### src/rtl/mem_bus_pkg.sv
// Shared definitions for the memory bus arbiter: FSM state encoding,
// read/write encoding of the RW lines and the default watchdog limit.
package mem_bus_pkg;

   localparam int unsigned STATE_W = 3;

   localparam logic [STATE_W-1:0] ST_IDLE     = 3'd0;
   localparam logic [STATE_W-1:0] ST_GRANT    = 3'd1;
   localparam logic [STATE_W-1:0] ST_ACCESS   = 3'd2;
   localparam logic [STATE_W-1:0] ST_COMPLETE = 3'd3;
   localparam logic [STATE_W-1:0] ST_RELEASE  = 3'd4;

   localparam logic RW_READ  = 1'b1;
   localparam logic RW_WRITE = 1'b0;

   localparam int unsigned DEFAULT_TIMEOUT = 15;

endpackage

### src/rtl/bus_watchdog.sv
// ACCESS-phase watchdog. Counts enabled cycles starting at 1 and raises
// expired during the cycle in which the count equals LIMIT.
//   clk, reset  : clock, synchronous active-low reset
//   clear       : force count and expired to 0
//   enable      : the coming cycle is an ACCESS cycle; advance the count
//   expired     : current ACCESS cycle is number LIMIT
module bus_watchdog
   import mem_bus_pkg::*;
#(
   parameter int unsigned LIMIT = DEFAULT_TIMEOUT
) (
   input  logic clk,
   input  logic reset,
   input  logic clear,
   input  logic enable,
   output logic expired
);

   localparam int unsigned CNT_W = $clog2(LIMIT + 1);

   logic [CNT_W-1:0] count;
   logic [CNT_W-1:0] count_inc;

   assign count_inc = count + CNT_W'(1);

   // expired is registered alongside the count so it aligns with the cycle
   // whose count value reaches LIMIT.
   always_ff @(posedge clk) begin
      if (!reset) begin
         count   <= '0;
         expired <= 1'b0;
      end else if (clear) begin
         count   <= '0;
         expired <= 1'b0;
      end else if (enable) begin
         count   <= count_inc;
         expired <= (count_inc == CNT_W'(LIMIT));
      end
   end

endmodule

### src/rtl/mem_bus_arbiter.sv
// Two-port round-robin arbiter in front of a single MFC-handshaked memory.
// Port 0 is instruction fetch, port 1 is data load/store.
//   clk, reset               : clock, synchronous active-low reset
//   reqN, rwN, addrN, wdataN : requester side (rw 1 = read)
//   gntN, doneN, errN        : ownership, completion pulse, timeout pulse
//   rdata                    : last read data, updated when a read completes
//   mem_addr/wdata/rw/en     : memory-side MAR, MDR, RW and enable
//   mem_rdata, mfc           : memory read data and function-complete
module mem_bus_arbiter
   import mem_bus_pkg::*;
#(
   parameter int unsigned ADDR_W  = 8,
   parameter int unsigned DATA_W  = 8,
   parameter int unsigned TIMEOUT = DEFAULT_TIMEOUT
) (
   input  logic              clk,
   input  logic              reset,
   input  logic              req0,
   input  logic              req1,
   input  logic              rw0,
   input  logic              rw1,
   input  logic [ADDR_W-1:0] addr0,
   input  logic [ADDR_W-1:0] addr1,
   input  logic [DATA_W-1:0] wdata0,
   input  logic [DATA_W-1:0] wdata1,
   output logic              gnt0,
   output logic              gnt1,
   output logic              done0,
   output logic              done1,
   output logic              err0,
   output logic              err1,
   output logic [DATA_W-1:0] rdata,
   output logic [ADDR_W-1:0] mem_addr,
   output logic [DATA_W-1:0] mem_wdata,
   output logic              mem_rw,
   output logic              mem_en,
   input  logic [DATA_W-1:0] mem_rdata,
   input  logic              mfc
);

   logic [STATE_W-1:0] state;
   logic [STATE_W-1:0] state_nxt;
   logic               owner;      // port being served; doubles as last-served pointer
   logic               owner_nxt;
   logic               timeout_hit;
   logic               busy_nxt;
   logic               wd_enable;
   logic               wd_clear;
   logic               wd_expired;

   bus_watchdog #(
      .LIMIT (TIMEOUT)
   ) u_watchdog (
      .clk     (clk),
      .reset   (reset),
      .clear   (wd_clear),
      .enable  (wd_enable),
      .expired (wd_expired)
   );

   // Next-state, arbitration and watchdog control.
   always_comb begin
      state_nxt   = state;
      owner_nxt   = owner;
      timeout_hit = 1'b0;

      case (state)
         ST_IDLE: begin
            if (req0 || req1) begin
               state_nxt = ST_GRANT;
               // Contention goes to the port not served last.
               owner_nxt = (req0 && req1) ? ~owner : req1;
            end
         end
         ST_GRANT:    state_nxt = ST_ACCESS;
         ST_ACCESS: begin
            if (mfc) begin
               state_nxt = ST_COMPLETE;
            end else if (wd_expired) begin
               state_nxt   = ST_COMPLETE;
               timeout_hit = 1'b1;
            end
         end
         ST_COMPLETE: state_nxt = ST_RELEASE;
         ST_RELEASE: begin
            // Wait for the served request to drop so it is not serviced twice.
            if (!(owner ? req1 : req0)) state_nxt = ST_IDLE;
         end
         default:     state_nxt = ST_IDLE;
      endcase

      busy_nxt  = (state_nxt == ST_GRANT) || (state_nxt == ST_ACCESS) ||
                  (state_nxt == ST_COMPLETE);
      wd_enable = (state_nxt == ST_ACCESS);
      wd_clear  = ~wd_enable;
   end

   // State, registered outputs and request capture.
   always_ff @(posedge clk) begin
      if (!reset) begin
         state     <= ST_IDLE;
         owner     <= 1'b1;
         gnt0      <= 1'b0;
         gnt1      <= 1'b0;
         done0     <= 1'b0;
         done1     <= 1'b0;
         err0      <= 1'b0;
         err1      <= 1'b0;
         mem_en    <= 1'b0;
         mem_rw    <= 1'b0;
         mem_addr  <= '0;
         mem_wdata <= '0;
         rdata     <= '0;
      end else begin
         state  <= state_nxt;
         owner  <= owner_nxt;
         gnt0   <= busy_nxt & ~owner_nxt;
         gnt1   <= busy_nxt &  owner_nxt;
         done0  <= (state_nxt == ST_COMPLETE) & ~owner_nxt;
         done1  <= (state_nxt == ST_COMPLETE) &  owner_nxt;
         err0   <= timeout_hit & ~owner_nxt;
         err1   <= timeout_hit &  owner_nxt;
         mem_en <= (state_nxt == ST_ACCESS);

         // Requester fields are captured once, on GRANT entry.
         if ((state == ST_IDLE) && (state_nxt == ST_GRANT)) begin
            mem_addr  <= owner_nxt ? addr1  : addr0;
            mem_wdata <= owner_nxt ? wdata1 : wdata0;
            mem_rw    <= owner_nxt ? rw1    : rw0;
         end

         if ((state == ST_ACCESS) && mfc && (mem_rw == RW_READ)) begin
            rdata <= mem_rdata;
         end
      end
   end

endmodule

### config.mk
export PLATFORM = ihp-sg13g2
export DESIGN_NAME = mem_bus_arbiter
export DESIGN_NICKNAME = d
export VERILOG_FILES = /design/src/rtl/mem_bus_pkg.sv /design/src/rtl/bus_watchdog.sv /design/src/rtl/mem_bus_arbiter.sv
export SDC_FILE = /design/constraint.sdc
export NUM_CORES = 1
export LEC_CHECK = 0
export ABC_AREA = 1
export BUFFER_PORTS_ARGS = -buffer_cell sg13g2_buf_4
export CAP_MARGIN = 20
export CORE_MARGIN = 18
export CORE_UTILIZATION = 52
export CTS_BUF_LIST = sg13g2_buf_8
export DETAILED_ROUTE_END_ITERATION = 8
export GPL_TIMING_DRIVEN = 0
export PLACE_DENSITY = 0.86
export SYNTH_ARGS = -nofsm -noshare
export SYNTH_HDL_FRONTEND = slang
export SYNTH_SLANG_ARGS = --single-unit
### constraint.sdc
create_clock -name clk -period 1.4 [get_ports clk]
set_clock_uncertainty 0.05 [all_clocks]
set_input_delay 0.07 -clock clk [delete_from_list [all_inputs] [get_ports clk]]
set_output_delay 0.07 -clock clk [all_outputs]
set_load 0.01 [all_outputs]
==> results.toml, run 1 <==
[outcome]
status = "finished, final reports clean"

[detailed_routing]
drtIter0Drc = 99
vias = 1926
drt-total-wl_mm = 8.14
dr.pass1.iters = 4
drc_errors = 0
wl_per_cell_um = 20.8
ant_nets = 0
viasPerCell = 4.91

[layout]
area_growth_pct = 50.8
drive_above_1_share_pct = 28.3
final_nets = 434
antenna_cells = 0
fin_util_pct = 79.9
fin_cells = 392
post-route-cell-area_mm2 = 0.00555

[sta]
worst_pin_slew_ns = 0.185
drv_fanout = 0
timing.final.crit_share_pct = 92.5
rsz0062_at_grt = "false"
fmax_mhz = 773
setup_viol = 0
min_period_ns = 1.29
slew_headroom_pct = 92.6
setup_tns_ns = 0
hold_viol = 0
drv_slew = 0

[synthesis]
yosysUniqueCellTypes = 22
synth_area_mm2 = 0.00368
synthTopCellsByCount = "41 x dfrbpq_1, 38 x nand2_1, 36 x nor2b_1"
synth_most_common_cell = "dfrbpq_1"
synth.area.top_cells = "dfrbpq_1 55%, nor2b_1 8.9%, nand2_1 7.5%, a21oi_1 6.7%, inv_1 4.7%"
avgSynthCellArea_um2 = 15.1
synthFlopType = "dfrbpq_1"
yosys.area.top_type = "dfrbpq_1"
yosys_warnings = 1
ys_seq_area_share_pct = 54.6
ys_ff_latch = 41
synth_top_area_share_pct = 54.6
syn_inst = 244

[clocking]
cts_buffers = 9
clock_sinks = 41
cts_setup_buffers = 0
cts-root-buf = "buf_8"
hold_buffers = 0
cts_max_level = 3
cts_tree = "done"
clock_latency_ns = 0.17
clk_pin_slew_worst_paths_ns = 0.03
cts.path.max_buffers = 2

[worst_setup_path]
worstPathMaxFanout = 8
critPathCaptureType = "flip-flop"
rr_worst_depth = 11
r2r_start = "state[1]"
critPathKind = "reg2reg"
critical-path-top-delay-family = "buffers and inverters"
rr_endpoint = "mem_wdata[2]"
cp.arrival_ns = 1.29
slowest_stage = "dfrbpq_1"
critPathRequiredTime_ns = 1.40
path_buf_inv = 5
start_kind = "flip-flop"
r2r_slack_ns = 0.11
crit_path_cell_trace = "nor2_2, nand4_1, buf_2, buf_4, nand2_2, buf_8, buf_8, buf_4, nand2_1, nor2b_1, nor2b_1"
slowest_delay_ns = 0.19

[die]
core_area_mm2 = 0.00695
tap_cells = 0
die_area_mm2 = 0.0144
rows = 22
io_pins = 79
fp.dieW_um = 120
start_util_pct = 53.0
die_y_um = 120

[global_routing]
gr-usage-all-layers_pct = 7.97
grt_first_pass_wirelength_mm = 12.4
antenna_found_initial = 0
grt_overflow = 0
grt_pass1_vias = 1976
grt_max_degree = 9

[place]
port_buffers = 78
place_area_mm2 = 0.00520
dp.cells = 376
gp_congestion = 0.473
dp_hpwl_mm = 6.57

[min_path]
hold_path_class = "in2reg"
worst_hold_path.num_cells = 3
hold_end = "rdata[7]"
hp-start = "mem_rdata[7]"

[power]
power.internal_mw = 2.68
combPwrFrac_pct = 23.0
switching_share_pct = 21.1
p_clk_share_pct = 23.4
total_power_mw = 3.40
peakVddDrop_mv = 3.18
power_leakage_nw = 130
cellPowerDensity_mw_per_mm2 = 612
p_sw_mw = 0.715
seqPwrFrac_pct = 53.5

[job]
cap_viol_max_count = 0
[layout by cell type, fill, tap and decap left out, drive strengths merged, types with 10 or more instances in the layout]
master,n
buf,112
a21oi,27
inv,41
nor2b,36
dfrbpq,41
nand2,40
tiehi,41
o21ai,10
nor2,13
nand3,19
[state kept, by name (all words and copies together), names as in the netlist]
name	count
u_watchdog.count	4
owner	1
u_watchdog.expired	1
rdata	8
err0	1
mem_en	1
err1	1
done1	1
mem_addr	8
state	3
gnt1	1
done0	1
mem_wdata	8
gnt0	1
mem_rw	1
[routing by layer]
layer	track usage [%]	wire, µm	vias up
Metal1	-	-	1054
Metal2	22.2	4900	845
Metal3	11.0	3110	27
Metal4	0.0665	125	0
Metal5	0	0	-
[worst min-delay path, delay by kind of cell]
kind                   cells  cell delay, ns
AOI/OAI and AO/OA          1            0.04
buffers and inverters      2            0.09
[power by group through the flow]
stage	Clock [mW]	Sequential, mW	Combinational (mW)
2_1_floorplan	0	1.85	0.356
3_3_place_gp	0	1.83	0.667
3_5_place_dp	0	1.83	0.710
4_1_cts	0.811	1.82	0.731
5_1_grt	0.854	1.83	0.863
6_report	0.796	1.82	0.782
[cells by family (layout without fill, tap and decap cells)]
logic type	count (synthesis)	count (layout)	synth area share, %
buffers and inverters	45	153	8.09
DFF	41	41	54.6
xor gates and xnor gates	1	1	0.394
AOI/OAI and AO/OA	37	37	9.12
muxes	1	1	0.493
and+or+nand+nor	118	118	27.1
other	1	41	0.197
[what timing repair did]
item	4_1_cts	5_1_grt
pin swaps	0	4
setup endpoints to repair	17	17
resized for setup	9	14
[per-stage QoR]
| step | setup WS (ns) | hold WS [ns] |
|---|---|---|
| detailed placement | -0.184 | 0.186 |
| global route | 0.00522 | 0.00812 |
| finish | 0.106 | 0.00835 |
| CTS | 0.00870 | 0.00284 |
| global placement | 0.225 | 0.184 |
| floorplan | 0.400 | 0.119 |
[layout make-up]
class	count	area [µm²]
Multi-Input combinational cell	157	1370
Buffer	11	123
Clock buffer	9	212
Fill cell	318	1400
Timing Repair Buffer	92	1310
Tie cell	41	298
Clock inverter	7	38.1
Sequential cell	41	2010
Inverter	34	191
[worst max-delay path by stage]
| stage | start | to | cells past startpoint |
|---|---|---|---|
| finish | state[1] | mem_wdata[2] | 11 |
| global route | state[1] | mem_wdata[3] | 11 |
| global placement | state[0] | u_watchdog.count[2] | 9 |
| CTS | state[0] | mem_wdata[7] | 11 |
| floorplan | state[1] | rdata[6] | 7 |
| detailed placement | state[0] | mem_wdata[2] | 11 |
Power figures use the tool's default switching activity.
==> inputs of run 2 (changes only) <==
HOLD_SLACK_MARGIN = 0.05   (was default)
PLACE_DENSITY = default   (was 0.86)
PLACE_DENSITY_LB_ADDON = 0.1   (was default)
==> results.toml, run 2 (synthesis gave the netlist of run 1 again) <==
[power]
p_clk_share_pct = 23.4
p_sw_mw = 0.745
cellPowerDensity_mw_per_mm2 = 600
switching_share_pct = 21.6
power.internal_mw = 2.71
combPwrFrac_pct = 23.8
power_leakage_nw = 127
peakVddDrop_mv = 4.99
seqPwrFrac_pct = 52.7

[worst_setup_path]
crit_path_cell_trace = "nor2_2, nand3_1, nand2_2, buf_2, buf_1, buf_1, nand3_1, nand2_1, nor2b_1, nor2b_1"
critPathKind = "reg2reg"
slowest_delay_ns = 0.19
r2r_start = "state[0]"
path_buf_inv = 3
critPathCaptureType = "flip-flop"
critPathRequiredTime_ns = 1.39
worstSetupStartpoint = "state[0]"
cp.arrival_ns = 1.33
start_kind = "flip-flop"
worstPathMaxFanout = 8
slowest_stage = "dfrbpq_2"
critical-path-top-delay-family = "simple AND/OR/NAND/NOR gates"
r2r_slack_ns = 0.07

[detailed_routing]
viasPerCell = 4.86
ant_nets = 0
wl_per_cell_um = 21.6
drc_errors = 0
drt-total-wl_mm = 8.77
dr.pass1.iters = 4
drtIter0Drc = 82
vias = 1972

[place]
port_buffers = 78
dp.cells = 376
dp_hpwl_mm = 6.53
dpl_worst_slack_ns = -0.287
gp_congestion = 0.519
place_area_mm2 = 0.00520

[die]
io_pins = 79
rows = 22
core_area_mm2 = 0.00695
die_area_mm2 = 0.0144
die_y_um = 120
tap_cells = 0
start_util_pct = 53.0
fp.dieW_um = 120

[sta]
drv_fanout = 0
drv_slew = 0
hold_viol = 0
setup_viol = 0
timing.final.crit_share_pct = 95.3
setup_slack_ns = 0.0660
slew_headroom_pct = 92.7
fmax_mhz = 750
worst_pin_slew_ns = 0.183
min_period_ns = 1.33

[layout]
multi_input_area_mm2 = 0.00138
reg_top3 = "mem_addr x8, mem_wdata x8, rdata x8"
fin_cells = 406
post-route-cell-area_mm2 = 0.00575
antenna_cells = 0
area_growth_pct = 56.3
fillers = 268
final_cell_mix = "81 x buf_4, 41 x tiehi, 40 x dfrbpq_1"
drive_above_1_share_pct = 27.3
seq_area_mm2 = 0.00201
layout.cells.most_common = "buf_4"
final_nets = 448

[global_routing]
antenna_found_initial = 0
gr-usage-all-layers_pct = 8.44
grt_pass1_vias = 1981
grt_first_pass_wirelength_mm = 13.2
grt_max_degree = 9
grt_overflow = 0

[clocking]
cts_tree = "done"
clock_sinks = 41
clk_pin_slew_worst_paths_ns = 0.03
cts.path.max_buffers = 2
clock_latency_ns = 0.17
cts_max_level = 3
cts_buffers = 9
cts-root-buf = "buf_8"

[min_path]
hold_path_class = "in2reg"
hp-start = "mfc"

[job]
cap_viol_max_count = 0

[outcome]
status = "finished, final reports clean"
==> run 2: timing repair <==
action                                  in CTS  in global routing
hold endpoints to repair                     9                  0
endpoints found under the setup margin      17                 20
pin swaps                                    1                  3
setup buffers                                0                  5
hold buffers                                 9                  0
resized for setup                           12                 12
cloned                                       0                  0
==> run 2: worst paths after layout <==
kind	endpoint	depth (start not counted)
max	mem_wdata[2]	10
min	err1	3
max reg2reg	mem_wdata[2]	10
min reg2reg	u_watchdog.expired	2
==> run 2: area by class of cell <==
| class | count | area share, % |
|---|---|---|
| buffer | 11 | 2.15 |
| clock buffer | 9 | 3.69 |
| clock inverter | 7 | 0.662 |
| inverter | 34 | 3.31 |
| multi-input combinational | 157 | 23.9 |
| sequential | 41 | 35.0 |
| tie | 41 | 5.17 |
| timing repair buffer | 106 | 26.1 |
==> run 2: worst min-delay path, stage by stage <==
cell	delay [ns]
buf_4	0.07
nand3b_1	0.09
nor3_1	0.05
==> run 2: power by group through the flow <==
| stage | combinational [mW] | sequential (mW) | clock (mW) |
|---|---|---|---|
| after detailed placement | 0.714 | 1.83 | 0 |
| after floorplan | 0.356 | 1.85 | 0 |
| after CTS | 0.769 | 1.82 | 0.819 |
| final | 0.822 | 1.82 | 0.809 |
| after global routing | 0.902 | 1.83 | 0.879 |
| after global placement | 0.665 | 1.83 | 0 |
==> run 2: routing by layer <==
| metal | part of all wire (%) | global-route usage [%] | up-vias | wire length (µm) |
|---|---|---|---|---|
| Metal1 | - | - | 1085 | - |
| Metal2 | 64 | 24.7 | 849 | 5590 |
| Metal3 | 35 | 10.8 | 38 | 3050 |
| Metal4 | 1.6 | 0 | 0 | 137 |
| Metal5 | 0 | 0 | - | 0 |
==> run 2: per-stage QoR <==
step / util, % / hold WS, ns / TNS [ns] / total power, mW
detailed placement: 74.9 / 0.187 / -2.57 / 2.54
finish: 82.8 / 0.0959 / 0 / 3.45
CTS: 81.3 / 0.0850 / 0 / 3.40
floorplan: - / 0.119 / 0 / 2.20
global route: 82.8 / 0.0907 / -0.0477 / 3.61
global placement: 73.5 / 0.184 / 0 / 2.49
==> inputs of run 3 (changes only) <==
==> constraint.sdc (replaced) <==
create_clock -name clk -period 1.4 [get_ports clk]
set_clock_uncertainty 0.05 [all_clocks]
set_input_delay 0.35 -clock clk [delete_from_list [all_inputs] [get_ports clk]]
set_output_delay 0.35 -clock clk [all_outputs]
set_load 0.01 [all_outputs]
==> results.toml, run 3 (synthesis gave the netlist of run 1 again) <==
[worst_setup_path]
critical-path-top-delay-family = "simple AND/OR/NAND/NOR gates"
critPathKind = "reg2reg"
crit_top_cell = "buf_8"
cp.arrival_ns = 1.36
critPathRequiredTime_ns = 1.40
path_buf_inv = 4
crit_path_cell_trace = "nor2_2, nand3_1, nand2_2, buf_4, nand2_2, buf_8, buf_8, buf_8, nand2_1, nor2b_1, nor2b_1"
slowest_delay_ns = 0.20
critPathCaptureType = "flip-flop"
start_kind = "flip-flop"
slowest_stage = "dfrbpq_2"
worstPathMaxFanout = 8

[min_path]
hold_path_class = "reg2reg"

[sta]
hold_viol = 0
setup_viol = 0
fmax_mhz = 738
setup_slack_ns = 0.0444
slew_headroom_pct = 92.7
timing.final.crit_share_pct = 96.8
drv_fanout = 0
min_period_ns = 1.36
drv_slew = 0
worst_pin_slew_ns = 0.183

[power]
switching_share_pct = 21.5
p_clk_share_pct = 23.5
cellPowerDensity_mw_per_mm2 = 614
power.internal_mw = 2.70
combPwrFrac_pct = 23.5
p_sw_mw = 0.738
seqPwrFrac_pct = 53.0
peakVddDrop_mv = 6.18
power_leakage_nw = 130

[clocking]
cts_buffers = 9
cts_max_level = 3
cts-root-buf = "buf_8"
hold_buffers = 0
cts.path.max_buffers = 2
cts_tree = "done"
clock_latency_ns = 0.17
clock_sinks = 41
clk_pin_slew_worst_paths_ns = 0.03

[detailed_routing]
vias = 1932
wl_per_cell_um = 21.5
drt-total-wl_mm = 8.46
drc_errors = 0
dr.pass1.iters = 4
ant_nets = 0
drtIter0Drc = 81
viasPerCell = 4.92

[die]
fp.dieW_um = 120
core_area_mm2 = 0.00695
start_util_pct = 53.0
io_pins = 79
die_area_mm2 = 0.0144
tap_cells = 0
rows = 22
die_y_um = 120

[layout]
final_nets = 435
drive_above_1_share_pct = 28.0
final_cell_mix = "81 x buf_4, 41 x tiehi, 40 x dfrbpq_1"
antenna_cells = 0
layout.cells.most_common = "buf_4"
area_growth_pct = 51.9
post-route-cell-area_mm2 = 0.00559
reg_top3 = "mem_addr x8, mem_wdata x8, rdata x8"

[place]
gp_congestion = 0.519
place_area_mm2 = 0.00520
dp_hpwl_mm = 6.53
dpl_worst_slack_ns = -0.437
port_buffers = 78

[global_routing]
grt_pass1_vias = 1944
antenna_found_initial = 0
grt_first_pass_wirelength_mm = 12.6
grt_overflow = 0
grt_max_degree = 9
gr-usage-all-layers_pct = 8.04

[outcome]
status = "finished, final reports clean"

[job]
cap_viol_max_count = 0
## run 3: power groups by stage
stage                     clock network (mW)  logic [mW]  registers, mW
final                                  0.805       0.808           1.82
after global routing                   0.877       0.885           1.83
after CTS                              0.819       0.753           1.82
after detailed placement                   0       0.714           1.83
after global placement                     0       0.665           1.83
after floorplan                            0       0.356           1.85
## run 3: repair_timing
action | 4_1_cts | 5_1_grt
setup buffers | 0 | 1
endpoints found under the setup margin | 17 | 19
pin swaps | 1 | 2
gates resized for setup | 12 | 13
gates cloned | 0 | 0
## run 3: final timing paths
path	startpoint	end	slack, ns	cells past startpoint
max	state[0]	mem_wdata[2]	0.04	11
min	u_watchdog.count[0]	u_watchdog.count[0]	0.24	1
max reg2reg	state[0]	mem_wdata[2]	0.04	11
min reg2reg	u_watchdog.count[0]	u_watchdog.count[0]	0.24	1
## run 3: final cells by class
cell class | count | area, µm²
Timing Repair Buffer | 93 | 1340
Fill cell | 298 | 1360
Inverter | 34 | 191
Multi-Input combinational cell | 157 | 1380
Clock buffer | 9 | 212
Tie cell | 41 | 298
Clock inverter | 7 | 38.1
Buffer | 11 | 123
Sequential cell | 41 | 2010
## run 3: stage by stage
step                setup TNS, ns  util (%)  total power [mW]  hold WS [ns]  instances
floorplan                       0         -              2.20         0.209        284
global placement                0      73.5              2.49         0.223        362
detailed placement          -5.80      74.9              2.54         0.232        376
CTS                             0      79.2              3.39         0.240        392
global route              -0.0939      80.5              3.59         0.260        393
finish                          0      80.5              3.43         0.241        393
## run 3: routing by layer
layer / share of wire, % / track usage [%] / wire length (µm)
Metal2: 61 / 22.9 / 5170
Metal5: 0 / 0 / 0
Metal3: 36 / 10.8 / 3040
Metal4: 2.9 / 0 / 243
